**config.mk**
```make
export PLATFORM = asap7
export DESIGN_NAME = fsm_seq_dwell
export DESIGN_NICKNAME = d
export VERILOG_FILES = /design/src/rtl/fsm_seq_pkg.sv /design/src/rtl/fsm_dwell_cnt.sv /design/src/rtl/fsm_seq_dwell.sv
export SDC_FILE = /design/constraint.sdc
export NUM_CORES = 1
export LEC_CHECK = 0
export BUFFER_PORTS_ARGS = -buffer_cell BUFx4_ASAP7_75t_R
export CORE_MARGIN = 1
export CORE_UTILIZATION = 56
export CORNER = TC
export DETAILED_ROUTE_END_ITERATION = 6
export PLACE_DENSITY = 0.89
export SETUP_SLACK_MARGIN = 2.0
export SLEW_MARGIN = 10
export SYNTH_ARGS = -nofsm -noshare
export SYNTH_HDL_FRONTEND = slang
export SYNTH_SLANG_ARGS = --single-unit
```
**constraint.sdc**
```tcl
# times in ps, capacitances in fF
create_clock -name clk -period 845 [get_ports clk]
set_input_delay 126.75 -clock clk [delete_from_list [all_inputs] [get_ports clk]]
set_output_delay 126.75 -clock clk [all_outputs]
set_load 1 [all_outputs]
```
**src/rtl/fsm_seq_pkg.sv**
```systemverilog
// Shared constants and helpers for the dwell-time phase sequencer.
// Everything here is elaboration-time only.
package fsm_seq_pkg;

    localparam int unsigned ST_RESET = 0;

    function automatic int unsigned clog2(input int unsigned n);
        int unsigned r;
        r = 0;
        while ((32'd1 << r) < n) begin
            r = r + 1;
        end
        return r;
    endfunction

    // Bit offset of dwell field idx inside the packed dwell_cfg vector.
    function automatic int unsigned dwell_lsb(input int unsigned idx, input int unsigned width);
        return idx * width;
    endfunction

endpackage

```
**src/rtl/fsm_dwell_cnt.sv**
```systemverilog
// Per-state dwell counter: match when count equals limit; self-clears on an enabled match.
// Latency: match is combinational from the registered count; enable=0 holds the count.
module fsm_dwell_cnt #(
    parameter int unsigned DWELL_WIDTH = 4
) (
    input  logic                   clk,
    input  logic                   reset,
    input  logic                   en,
    input  logic                   clr,
    input  logic [DWELL_WIDTH-1:0] limit,
    output logic                   match
);

    logic [DWELL_WIDTH-1:0] cnt_q;
    logic [DWELL_WIDTH-1:0] cnt_d;

    assign match = (cnt_q == limit);

    // A count already past a lowered limit wraps naturally and matches on the way round.
    always_comb begin
        cnt_d = cnt_q;
        if (clr) begin
            cnt_d = '0;
        end else if (en) begin
            cnt_d = match ? '0 : cnt_q + 1'b1;
        end
    end

    always_ff @(posedge clk or posedge reset) begin
        if (reset) begin
            cnt_q <= '0;
        end else begin
            cnt_q <= cnt_d;
        end
    end

endmodule

```
**src/rtl/fsm_seq_dwell.sv**
```systemverilog
// Control-phase sequencer: NUM_STATES states, per-state dwell, skip from SKIP_STATE, sticky err.
// Outputs registered from next state (0-cycle latency to new y); enable=0 holds everything.
module fsm_seq_dwell
    import fsm_seq_pkg::*;
#(
    parameter  int unsigned NUM_STATES  = 4,
    parameter  int unsigned DWELL_WIDTH = 4,
    parameter  int unsigned SKIP_STATE  = 1,
    localparam int unsigned STATE_WIDTH = (clog2(NUM_STATES) < 1) ? 1 : clog2(NUM_STATES)
) (
    input  logic                              clk,
    input  logic                              reset,
    input  logic                              enable,
    input  logic                              control,
    input  logic [NUM_STATES*DWELL_WIDTH-1:0] dwell_cfg,
    output logic [STATE_WIDTH-1:0]            y,
    output logic [NUM_STATES-1:0]             y_onehot,
    output logic                              state_entry,
    output logic                              wrap,
    output logic                              err
);

    localparam logic [STATE_WIDTH-1:0] SKIP_ST = SKIP_STATE[STATE_WIDTH-1:0];
    localparam logic [STATE_WIDTH-1:0] ST0     = ST_RESET[STATE_WIDTH-1:0];
    localparam logic [STATE_WIDTH:0]   N_EXT   = NUM_STATES[STATE_WIDTH:0];
    localparam logic [STATE_WIDTH:0]   ONE     = 1;
    localparam logic [STATE_WIDTH:0]   TWO     = 2;

    logic [STATE_WIDTH-1:0] state_q, state_d;
    logic [NUM_STATES-1:0]  y_onehot_q, y_onehot_d;
    logic                   state_entry_q, state_entry_d;
    logic                   wrap_q, wrap_d;
    logic                   err_q, err_d;

    logic [DWELL_WIDTH-1:0] cur_limit;
    logic                   legal;
    logic                   cnt_match;
    logic [STATE_WIDTH:0]   step_sum;
    logic [STATE_WIDTH:0]   step_wrapped;
    logic [STATE_WIDTH-1:0] nxt_state;

    assign legal = ({1'b0, state_q} < N_EXT);

    always_comb begin
        cur_limit = '0;
        for (int k = 0; k < NUM_STATES; k++) begin
            if (state_q == STATE_WIDTH'(k)) begin
                cur_limit = dwell_cfg[dwell_lsb(k, DWELL_WIDTH) +: DWELL_WIDTH];
            end
        end
    end

    fsm_dwell_cnt #(
        .DWELL_WIDTH (DWELL_WIDTH)
    ) u_dwell_cnt (
        .clk   (clk),
        .reset (reset),
        .en    (enable & legal),
        .clr   (~legal),
        .limit (cur_limit),
        .match (cnt_match)
    );

    // Sum never exceeds 2*NUM_STATES-1, so a single conditional subtract is a full modulo.
    always_comb begin
        step_sum     = {1'b0, state_q} + (((state_q == SKIP_ST) && control) ? TWO : ONE);
        step_wrapped = (step_sum >= N_EXT) ? (step_sum - N_EXT) : step_sum;
        nxt_state    = step_wrapped[STATE_WIDTH-1:0];
    end

    always_comb begin
        state_d       = state_q;
        err_d         = err_q;
        state_entry_d = 1'b0;
        wrap_d        = 1'b0;
        if (!legal) begin
            // Recovery is unconditional and deliberately not reported as an advance.
            state_d = ST0;
            err_d   = 1'b1;
        end else if (enable && cnt_match) begin
            state_d       = nxt_state;
            state_entry_d = 1'b1;
            wrap_d        = (nxt_state == ST0);
        end
        for (int k = 0; k < NUM_STATES; k++) begin
            y_onehot_d[k] = (state_d == STATE_WIDTH'(k));
        end
    end

    always_ff @(posedge clk or posedge reset) begin
        if (reset) begin
            state_q       <= ST0;
            y_onehot_q    <= NUM_STATES'(1);
            state_entry_q <= 1'b0;
            wrap_q        <= 1'b0;
            err_q         <= 1'b0;
        end else begin
            state_q       <= state_d;
            y_onehot_q    <= y_onehot_d;
            state_entry_q <= state_entry_d;
            wrap_q        <= wrap_d;
            err_q         <= err_d;
        end
    end

    assign y           = state_q;
    assign y_onehot    = y_onehot_q;
    assign state_entry = state_entry_q;
    assign wrap        = wrap_q;
    assign err         = err_q;

endmodule

```
Word-level counts from Yosys, hierarchy flattened
Index checks and enable logic that the tools add are counted.

Memory bits (read-only): 0. Bits in registers: 12. Bits in latches: 0. Bits in writable memories: 0. Logic and storage cells: 31. Output and inout bits: 9. Bits of input ports: 20. Memories: 0.

Equality and inequality tests: 7. Divide/modulo/power cells: 0. Reduce and logical (&&, ||, !) cells: 5. $mul: 0. Shift-type cells: 0. Multiplexer cells: 10. Order comparisons: 1. Bitwise logic cells: 0. Add/sub/neg operators: 3.

Operator list (count): $mux W4 (5); $eq A2 B2 Y1 const B (4); $logic_not A2 Y1 (3); $mux W2 (3); $add A4 B1 Y4 const B (1); $eq A2 B1 Y1 const B (2); $eq A4 B4 Y1 (1); $add A2 B2 Y3 (1); $ge A3 B3 Y1 const B (1); $logic_and A1 B1 Y1 (2); $mux W1 (2); $sub A2 B1 Y2 const B (1).

Depth between registers and ports, before layout
Gate-level depths: netlist of the first run.

Depth after elaboration: 9. Mapped depth: 8. Gate-level depth less buffers: 6.

By module
From an unflattened synthesis of the first run, not the netlist that was laid out.

Cells, all modules: 98. Area total of the unflattened synthesis: 12.699 sq um.

Modules (own cells, without submodules): fsm_seq_dwell (times used 1, seq. area each 3.033 sq um, cells an instance 67, area each 8.515 sq um); fsm_dwell_cnt (times used 1, seq. area each 1.516 sq um, cells an instance 31, area each 4.184 sq um).

Worst setup path before layout of the first run
OpenSTA, ideal clock, no wires.

Kind: input -> register. Start point: input dwell_cfg[4]. End point: register state_q[1] (netlist: y[1]). Data arrival time: 329.6 ps. Cell stages on the path: 6. Setup slack: 506.9 ps. Setup time: 8.5 ps. Required time: 836.5 ps. Buffers on the path: 0. Cell sequence: NAND2x1 -> OA211x2 -> OR3x1 -> AOI211x1 -> AND4x1 -> XNOR2x2.

Longest elaborated chain between the ends: 6.

RTL lines: from (decl) (RTL line fsm_seq_dwell.sv:15) `input logic [NUM_STATES*DWELL_WIDTH-1:0] dwell_cfg,`; $mux W4 (3 in series) (RTL line fsm_seq_dwell.sv:47) `if (state_q == STATE_WIDTH'(k)) begin`; $eq A4 B4 Y1 (RTL line fsm_dwell_cnt.sv:17) `assign match = (cnt_q == limit);`; $logic_and A1 B1 Y1 (RTL line fsm_seq_dwell.sv:80) `end else if (enable && cnt_match) begin`; $mux W2 (RTL line fsm_seq_dwell.sv:80); via state_d[1] (RTL line fsm_seq_dwell.sv:29) `logic [STATE_WIDTH-1:0] state_q, state_d;`; to (signal assigned) (RTL line fsm_seq_dwell.sv:98) `state_q <= state_d;`; to (decl) (RTL line fsm_seq_dwell.sv:29).

The timed path passes the listed nets, and every way through them passes these cells. A chain may end at the register's enable or synchronous reset.

Worst setup path in the final report of the first run
Start point: register state_q[1] (netlist: y[1]). End point: register y_onehot_q[0] (netlist: y_onehot[0]).

Longest elaborated chain between the ends: 9. Elaborated cells between the ends (all ways): 18. Those cells by class: 2 x add/sub; 1 x order compare; 4 x eq/ne; 7 x mux; 4 x reduce/logical.

RTL lines: branches (longest 7 deep; another with $add A2 B2 Y3); $mux W2 (*) (RTL line fsm_seq_dwell.sv:80); $logic_not A2 Y1 (*) (RTL line fsm_seq_dwell.sv:86) `y_onehot_d[k] = (state_d == STATE_WIDTH'(k));`; via y_onehot_d[0] (RTL line fsm_seq_dwell.sv:30) `logic [NUM_STATES-1:0] y_onehot_q, y_onehot_d;`; to (signal assigned) (RTL line fsm_seq_dwell.sv:99) `y_onehot_q <= y_onehot_d;`; to (decl) (RTL line fsm_seq_dwell.sv:30).

Mark *: on every way through the listed nets, which the timed path passes.

==> flow_summary_export.csv, run 1 <==
group,metric,value,unit
final_layout,fin_util,77.39,%
worst_setup_path,critical_path_class,"flop to flop",
worst_setup_path,startpoint,"y[1]$_DFF_PP0_",
cts,numCtsBuffers,3,
synthesis,synthCells,104,
synthesis,yosysMostFrequentCell,"INVx1",
placed_design,place.gp.congestion,0.4803,
final_layout,layout-drive-gt1-share,42.14,%
cts,cts_tree,"done",
placed_design,port_buffers,27,
cts,clk_latency,39,ps
timing,finalCritPeriodShare,45.40,%
timing,fmax,2607,MHz
route,wl,216,um
floorplanning,dieArea,47.78,um2
run,cap_violations,0,
cts,htree_levels,1,
min_path,hp-class,"flop to flop",
floorplanning,coreArea,22.31,um2
synthesis,ys_warn_count,1,
placed_design,dp_hpwl,188.9,um
worst_setup_path,cp_max_fo,24,
cts,cts_buffer_depth,2,
worst_setup_path,crit_path_start_kind,"flop",
pwr,swShare,42.04,%
route,firstDrtPassIters,2,
synthesis,synth_top_area_share,33.66,%
floorplanning,dieWidth,6.912,um
final_layout,diodes,0,
timing,finalHoldViolations,0,
synthesis,synth_seq_cells,12,
synthesis,synth_area,13.52,um2
cts,clockRootBuffer,"BUFx2",
timing,relSlewSlack,39.88,%
timing,finalSetupTns,0,ps
worst_setup_path,r2r_slack,461,ps
timing,worst_pin_slew,192.4,ps
worst_setup_path,r2r_start,"y[1]$_DFF_PP0_",
timing,finClkSkew,2.371,ps
global_routing,grt_pass1_wl,383,um
global_routing,grt_max_degree,25,
synthesis,ys.flop_type,"DFFASRHQNx1",
cts,cts_setup_buffers,0,
floorplanning,initial_utilization,60.59,%
pwr,power_frac_seq,31.6,%
synthesis,synth-async-reset-ratio,100.0,%
timing,maxSlewViolCount,0,
synthesis,ys_types,31,
min_path,min-delay-start,"u_dwell_cnt.cnt_q[1]$_DFFE_PP0P_",
timing,setup_slack,461.4,ps
global_routing,grt_pass1_vias,969,
floorplanning,die_h,6.912,um
route,wl_per_cell,1.241,um
placed_design,place_area,17.04,um2
synthesis,synthTopCellsByCount,"INVx1 (19), DFFASRHQNx1 (12), NAND2x1 (11)",
synthesis,ys_seq_area_share,33.66,%
pwr,leakage,0.01209,uW
pwr,power.switching,52.77,uW
route,drc,0,
global_routing,grt_util_all_layers,6.018,%
floorplanning,rows,17,
route,drtAntennaViolNets,0,
run_status,status,"finished, final reports clean",
worst_setup_path,worstSetupEndpointType,"flop",
final_layout,area_growth,27.72,%
cts,cts.sinks,12,
synthesis,synth_top_area_cell,"DFFASRHQNx1",
timing,setup-violations-final,0,
route,drtIter0Drc,1,
pwr,ir_worst_vdd,0.002479,V
pwr,clkPwrFrac,6.8,%
worst_setup_path,required,870,ps
worst_setup_path,arrival,409,ps
synthesis,ys_top_cells_by_area,"DFFASRHQNx1 (34%), OA211x2 (7.8%), NAND2x1 (7.1%), INVx1 (6.1%), XNOR2x2 (4.7%)",
cts,cts_resized,0,
global_routing,grt_overflow,0,
pwr,combPwrFrac,61.6,%
timing,rsz0062_at_grt,"false",
synthesis,synth_area_per_cell,0.1300,um2
final_layout,nets,162,
timing,min_period,383.6,ps
final_layout,fillers,123,
pwr,intPower,72.72,uW
pwr,cellPowerDensity,7270,nW/um2
floorplanning,io_pins,29,
placed_design,preCtsSetupSlack,464.9,ps
route,via_per_inst,5.385,
final_layout,final_area,17.26,um2
cts,holdBufCountCts,0,
cts,clkTransAtPathRegs,20,ps
route,vias,937,
## logic make-up after synthesis
| kind of cell | count (synthesis) | share of synthesized area (%) |
|---|---|---|
| buf+inv | 25 | 12.19 |
| xor+xnor | 5 | 5.933 |
| simple gates | 36 | 24.70 |
| other cells | 2 | 0.6472 |
| compound gates | 24 | 22.87 |
| flops | 12 | 33.66 |
## power by group through the flow
| stage | Sequential (uW) | Combinational (uW) | Clock, uW |
|---|---|---|---|
| after global routing | 40.6 | 81.0 | 9.00 |
| after global placement | 39.9 | 75.9 | 0 |
| after floorplan | 32.2 | 75.9 | 0 |
| after detailed placement | 40.2 | 77.7 | 0 |
| final | 39.7 | 77.3 | 8.55 |
| after CTS | 39.8 | 77.6 | 8.55 |
## final cells by class
cell class	count	area [um2]	share of cell area, %
Multi-Input combinational cell	65	7.232	41.89
Sequential cell	12	4.549	26.35
Timing Repair Buffer	27	2.756	15.96
Tap cell	34	0.9914	5.743
Inverter	20	0.9477	5.490
Tie cell	13	0.5686	3.294
Clock buffer	3	0.2187	1.267
## path summary, 6_finish.rpt
check | end | cells past startpoint
worst max-delay path | y_onehot[0]$_DFF_PP1_ | 5
worst min-delay path | u_dwell_cnt.cnt_q[1]$_DFFE_PP0P_ | 2
worst max register to register | y_onehot[0]$_DFF_PP1_ | 5
worst min register to register | u_dwell_cnt.cnt_q[1]$_DFFE_PP0P_ | 2
max in group asynchronous | y_onehot[0]$_DFF_PP1_ | 2
min in group asynchronous | u_dwell_cnt.cnt_q[1]$_DFFE_PP0P_ | 2
## registers in the layout, indices dropped and copies added, names as in the netlist
| register | flops |
|---|---|
| state_entry | 1 |
| wrap | 1 |
| y_onehot | 4 |
| y | 2 |
| u_dwell_cnt.cnt_q | 4 |
## layout by cell type (no fill, tap or decap), drive strengths merged
cell type  netlist  layout
AOI211           1       1
BUF              5      30
XNOR2            4       4
AO211            1       1
OAI22            1       1
OAI21            3       3
XOR2             1       1
OR2              2       2
TIELO            1       1
AND5             2       2
TIEHI            1      12
AOI21            1       1
OA31             1       1
AND2             5       5
OA21             2       2
NOR3             1       1
AO21             4       4
OA211            9       9
AND3             3       3
NOR2             4       4
AND4             3       3
DFFASRHQN       12      12
AO31             1       1
INV             20      20
OR3              5       5
NAND2           11      11
## routing by layer
| layer | wire (um) | GRT usage [%] |
|---|---|---|
| M7 | 0 | 0 |
| M6 | 0 | 0 |
| M5 | 7 | 3.065 |
| M4 | 19 | 2.573 |
| M3 | 110 | 12.48 |
| M2 | 78 | 11.31 |
## stage by stage
| step | hold WS (ps) | power (uW) | std cells |
|---|---|---|---|
| final | 76.21 | 125.5 | 174 |
| after CTS | 76.60 | 125.9 | 174 |
| after global routing | 80.13 | 130.6 | 174 |
| after floorplan | 72.46 | 108.1 | 115 |
| after global placement | 75.95 | 115.8 | 171 |
| after detailed placement | 77.14 | 117.9 | 171 |
## critical path, cell delays in order, from the launching register on
cell	delay (ps)
DFFASRHQNx1	131
OA211x2	69
OR3x1	36
AOI211x1	52
AND4x2	54
AO21x2	19
(Power assumes the default switching activity.)
==> run 2, diff against run 1 <==
--- a/config.mk
+++ b/config.mk
@@ -7,10 +7,10 @@
 export LEC_CHECK = 0
 export BUFFER_PORTS_ARGS = -buffer_cell BUFx4_ASAP7_75t_R
 export CORE_MARGIN = 1
-export CORE_UTILIZATION = 56
+export CORE_UTILIZATION = 47
 export CORNER = TC
 export DETAILED_ROUTE_END_ITERATION = 6
-export PLACE_DENSITY = 0.89
+export PLACE_DENSITY = 0.8
 export SETUP_SLACK_MARGIN = 2.0
 export SLEW_MARGIN = 10
 export SYNTH_ARGS = -nofsm -noshare
==> constraint.sdc (replaced) <==
# times in ps, capacitances in fF
create_clock -name clk -period 330 [get_ports clk]
set_input_delay 49.5 -clock clk [delete_from_list [all_inputs] [get_ports clk]]
set_output_delay 49.5 -clock clk [all_outputs]
set_load 1 [all_outputs]
==> flow_summary_export.csv, run 2 (synthesis gave the netlist of run 1 again) <==
group,metric,value,unit
cts,cts_buffer_depth,2,
worst_setup_path,r2r_slack,23,ps
timing,setup-violations-final,0,
worst_setup_path,startpoint,"y[0]$_DFF_PP0_",
worst_setup_path,critical_path_class,"flop to flop",
timing,finalSetupTns,0,ps
timing,finClkSkew,2.452,ps
worst_setup_path,worstSetupEndpointType,"flop",
global_routing,grt_util_all_layers,5.927,%
final_layout,diodes,0,
worst_setup_path,cp_num_buf_inv,1,
worst_setup_path,cpPeakStageDelay,86,ps
timing,rsz0062_at_grt,"false",
worst_setup_path,crit_path_start_kind,"flop",
worst_setup_path,arrival,331,ps
worst_setup_path,cp_max_fo,9,
global_routing,grt_overflow,0,
route,drc,0,
timing,worst_pin_slew,104.8,ps
final_layout,layout_common_cells,"BUFx4 (27), INVx1 (19), DFFASRHQNx1 (12), TIEHIx1 (12), NAND2x1 (11)",
run_status,status,"finished, final reports clean",
timing,finalHoldViolations,0,
timing,finalCritPeriodShare,93.05,%
pwr,leakage,0.01269,uW
cts,clockRootBuffer,"BUFx2",
worst_setup_path,r2r_start,"y[0]$_DFF_PP0_",
timing,maxSlewViolCount,0,
cts,clk_latency,40,ps
placed_design,port_buffers,27,
cts,cts.sinks,12,
final_layout,layout-drive-gt1-share,43.36,%
route,wl,238,um
min_path,hp-class,"input port to async pin",
cts,cts_tree,"done",
worst_setup_path,required,353,ps
worst_setup_path,path_cells,"INVx6 -> OA211x2 -> OR3x1 -> AOI21x1 -> AND5x1 -> AO21x1",
timing,relSlewSlack,67.26,%
worst_setup_path,cp.depth,6,
cts,clkTransAtPathRegs,21,ps
worst_setup_path,crit_path_top_delay_cell,"DFFASRHQNx1",
global_routing,grt_max_degree,25,
floorplanning,initial_utilization,49.79,%
route,wl_per_cell,1.315,um
global_routing,grt_pass1_wl,403,um
floorplanning,dieArea,54.20,um2
route,drtIter0Drc,25,
cts,numCtsBuffers,3,
worst_setup_path,critPathTopFamily,"compound AO/OA/AOI/OAI gates",
worst_setup_path,r2r-end,"y_onehot[2]$_DFF_PP0_",
placed_design,dp_hpwl,196.6,um
global_routing,grt_pass1_vias,965,
worst_setup_path,reg2reg_depth,6,
pwr,ir_worst_vdd,0.008572,V
route,drtAntennaViolNets,0,
timing,min_period,307.1,ps
route,vias,967,
worst_setup_path,critPathCapture,"y_onehot[2]$_DFF_PP0_",
route,via_per_inst,5.343,
floorplanning,coreArea,27.15,um2
pwr,cellPowerDensity,18990,nW/um2
cts,htree_levels,1,
final_layout,fin_util,65.41,%
floorplanning,dieWidth,7.362,um
final_layout,layout.cells.most_common,"BUFx4",
timing,fmax,3257,MHz
route,firstDrtPassIters,2,
floorplanning,io_pins,29,
final_layout,nets,165,
floorplanning,rows,19,
final_layout,area_growth,31.39,%
placed_design,place.gp.congestion,0.4788,
floorplanning,die_h,7.362,um
run,cap_violations,0,
## run 2: changes by cell type in the layout (fill, tap and decap cells not counted), sizes merged
cell | before | now
BUF | 30 | 33
## run 2: what timing repair did
item | 4_1_cts | 5_1_grt
setup buffers | 0 | 1
hold endpoints to repair | 0 | 0
endpoints found under the setup margin | 0 | 5
resized for setup | 0 | 0
hold buffers | 0 | 0
## run 2: worst register-to-register path, stage delays in order (launching register included)
cell and delay, ps:
DFFASRHQNx1 86, INVx6 19, OA211x2 45, OR3x1 36
AOI21x1 38, AND5x1 50, AO21x1 17
## run 2: worst min-delay path by stage
stage / from / end / slack (ps) / cells past startpoint
3_3_place_gp: u_dwell_cnt.cnt_q[1]$_DFFE_PP0P_ / u_dwell_cnt.cnt_q[1]$_DFFE_PP0P_ / 75 / 2
6_report: reset / state_entry$_DFF_PP0_ / 37 / 2
5_1_grt: reset / state_entry$_DFF_PP0_ / 37 / 2
3_5_place_dp: u_dwell_cnt.cnt_q[1]$_DFFE_PP0P_ / u_dwell_cnt.cnt_q[1]$_DFFE_PP0P_ / 77 / 2
4_1_cts: reset / state_entry$_DFF_PP0_ / 38 / 2
2_1_floorplan: reset / state_entry$_DFF_PP0_ / 54 / 1
## run 2: routing by layer
layer / wire [um] / track usage [%] / vias to the layer above
M1: - / - / 409
M2: 77 / 10.56 / 500
M3: 121 / 12.47 / 51
M4: 32 / 3.945 / 7
M5: 7 / 1.975 / 0
M6: 0 / 0 / 0
M7: 0 / 0 / -
## run 2: per-stage QoR
stage          area, um2  instances  total power, uW  setup slack, ps  hold slack, ps
3_5_place_dp       17.39        177            306.5            9.528           77.49
5_1_grt            17.76        181            350.9            14.92           37.19
2_1_floorplan      14.00        115            276.8            27.28           53.70
3_3_place_gp       17.39        177            302.8            14.34           74.66
6_report           17.76        181            337.3            22.93           36.72
4_1_cts            17.61        180            329.4            5.124           37.69
## run 2: power breakdown
part           total, uW  internal (uW)  switching, uW
Sequential          86.6           67.5           19.0
Clock               22.6           9.39           13.2
Combinational        228            120            108
Total                337            197            140
## run 2: area by class of cell
cell class	instances	area, um2
clock buffer	3	0.2187
fill	152	9.390
inverter	20	0.9477
multi-input combinational	65	7.232
sequential	12	4.549
tap	38	1.108
tie	13	0.5686
timing repair buffer	30	3.135
==> run 3, diff against run 2 <==
--- a/config.mk
+++ b/config.mk
@@ -7,10 +7,10 @@
 export LEC_CHECK = 0
 export BUFFER_PORTS_ARGS = -buffer_cell BUFx4_ASAP7_75t_R
 export CORE_MARGIN = 1
-export CORE_UTILIZATION = 47
+export CORE_UTILIZATION = 52
 export CORNER = TC
 export DETAILED_ROUTE_END_ITERATION = 6
-export PLACE_DENSITY = 0.8
+export PLACE_DENSITY = 0.84
 export SETUP_SLACK_MARGIN = 2.0
 export SLEW_MARGIN = 10
 export SYNTH_ARGS = -nofsm -noshare
==> constraint.sdc (replaced) <==
# times in ps, capacitances in fF
create_clock -name clk -period 320 [get_ports clk]
set_input_delay 48 -clock clk [delete_from_list [all_inputs] [get_ports clk]]
set_output_delay 48 -clock clk [all_outputs]
set_load 1 [all_outputs]
==> flow_summary_export.csv, run 3 (synthesis gave the netlist of run 1 again) <==
group,metric,value,unit
run_status,status,"finished, final reports clean",
placed_design,dp_hpwl,190.2,um
final_layout,layout.cells.most_common,"BUFx4",
route,firstDrtPassIters,2,
cts,cts_tree,"done",
timing,rsz0062_at_grt,"true",
timing,worst_pin_slew,102.6,ps
worst_setup_path,path_cells,"BUFx6f -> NAND2x1 -> OA211x2 -> OR3x1 -> AOI211x1 -> AND4x1 -> XNOR2x2",
final_layout,diodes,0,
pwr,leakage,0.01366,uW
timing,finalCritPeriodShare,99.77,%
final_layout,fin_cells,186,
placed_design,place_inst,176,
global_routing,grt_pass1_wl,426,um
cts,clockRootBuffer,"BUFx2",
worst_setup_path,crit_path_top_delay_cell,"DFFASRHQNx1",
worst_setup_path,cp_num_buf_inv,1,
worst_setup_path,r2r-end,"y[1]$_DFF_PP0_",
pwr,clkPwrFrac,9.2,%
run,cap_violations,0,
cts,clkTransAtPathRegs,22,ps
floorplanning,rows,18,
timing,setup-violations-final,0,
timing,relSlewSlack,67.94,%
pwr,intPower,225.8,uW
cts,holdBufCountCts,0,
worst_setup_path,critical_path_class,"flop to flop",
cts,clk_latency,41,ps
route,drtIter0Drc,10,
final_layout,nets,171,
floorplanning,initial_utilization,55.38,%
timing,fmax,3132,MHz
final_layout,fin_util,75.39,%
pwr,finalPower,377.2,uW
worst_setup_path,r2r_slack,0.7,ps
global_routing,grt_pass1_vias,1013,
route,wl,253,um
worst_setup_path,arrival,346,ps
pwr,power_frac_seq,23.2,%
timing,maxSlewViolCount,0,
worst_setup_path,r2r_start,"y[1]$_DFF_PP0_",
worst_setup_path,reg2reg_depth,7,
route,wl_per_cell,1.360,um
pwr,cellPowerDensity,20500,nW/um2
final_layout,area_growth,36.13,%
final_layout,layout-drive-gt1-share,46.67,%
global_routing,grt_max_degree,24,
pwr,swShare,40.12,%
pwr,combPwrFrac,67.7,%
floorplanning,io_pins,29,
cts,cts.sinks,12,
route,vias,1020,
final_layout,layout_common_cells,"BUFx4 (27), INVx1 (19), DFFASRHQNx1 (12), TIEHIx1 (12), NAND2x1 (11)",
route,drc,0,
pwr,ir_worst_vdd,0.01046,V
worst_setup_path,worstSetupEndpointType,"flop",
worst_setup_path,cp_max_fo,8,
worst_setup_path,cpPeakStageDelay,75,ps
cts,numCtsBuffers,3,
timing,min_period,319.3,ps
pwr,power.switching,151.3,uW
global_routing,grt_util_all_layers,6.609,%
timing,finClkSkew,2.738,ps
route,drtAntennaViolNets,0,
floorplanning,dieArea,50.38,um2
floorplanning,coreArea,24.41,um2
global_routing,grt_overflow,0,
worst_setup_path,crit_path_start_kind,"flop",
route,via_per_inst,5.484,
min_path,hp-class,"input port to async pin",
cts,cts_buffer_depth,2,
placed_design,place.gp.congestion,0.4861,
placed_design,port_buffers,27,
worst_setup_path,critPathTopFamily,"simple AND/OR/NAND/NOR gates",
floorplanning,dieWidth,7.098,um
floorplanning,die_h,7.098,um
cts,htree_levels,1,
worst_setup_path,required,347,ps
timing,finalHoldViolations,0,
-- run 3: cell types whose count changed in the layout (fill, tap and decap cells not counted) --
cell,before,now
OR3x1,5,4
OR3x2,0,1
BUFx3,1,6
BUFx8,0,1
BUFx2,3,4
-- run 3: per-layer routing --
layer	GRT usage [%]	wire length [um]	vias up	share of wire [%]
M2	11.84	80	517	32
M5	3.328	11	0	4.3
M1	-	-	422	-
M4	2.755	30	14	12
M6	0	0	0	0
M7	0	0	-	0
M3	14.31	130	67	51
-- run 3: power by group through the flow --
stage / Sequential, uW / Combinational, uW / Clock, uW
after floorplan: 84.9 / 200 / 0
after global placement: 87.1 / 232 / 0
after detailed placement: 87.5 / 236 / 0
after CTS: 86.3 / 242 / 35.0
after global routing: 88.7 / 267 / 36.9
final: 87.5 / 255 / 34.6
-- run 3: layout make-up --
| class | count | area (um2) |
|---|---|---|
| multi-input combinational | 65 | 7.246 |
| sequential | 12 | 4.549 |
| fill | 129 | 6.007 |
| timing repair buffer | 36 | 3.645 |
| inverter | 20 | 0.9477 |
| tie | 13 | 0.5686 |
| tap | 36 | 1.050 |
| clock buffer | 4 | 0.3937 |
-- run 3: worst max path at each step --
| stage | startpoint | slack (ps) | depth (start not counted) | endpoint |
|---|---|---|---|---|
| after floorplan | y[1]$_DFF_PP0_ | 17 | 7 | y[1]$_DFF_PP0_ |
| after global placement | y[1]$_DFF_PP0_ | 6 | 7 | y[1]$_DFF_PP0_ |
| after detailed placement | y[1]$_DFF_PP0_ | 2 | 7 | y_onehot[2]$_DFF_PP0_ |
| after CTS | y[1]$_DFF_PP0_ | 4 | 7 | y_onehot[0]$_DFF_PP1_ |
| after global routing | y[1]$_DFF_PP0_ | -7 | 7 | y[1]$_DFF_PP0_ |
| final | y[1]$_DFF_PP0_ | 0.7 | 7 | y[1]$_DFF_PP0_ |
-- run 3: what timing repair did --
action / in CTS / in global routing
resized for setup: 0 / 3
setup buffers: 1 / 3
cloned: 0 / 2
pin swaps: 1 / 6
setup endpoints to repair: 4 / 6
-- run 3: metrics by stage --
stage / worst slack, ps / setup TNS (ps) / instance area (um2) / hold slack, ps
floorplan: 17.28 / 0 / 14.00 / 52.20
global placement: 6.046 / 0 / 17.48 / 75.10
detailed placement: 1.684 / 0 / 17.48 / 76.87
CTS: 3.714 / 0 / 17.96 / 33.62
global route: -6.927 / -23.05 / 18.40 / 35.58
finish: 0.7353 / 0 / 18.40 / 32.80
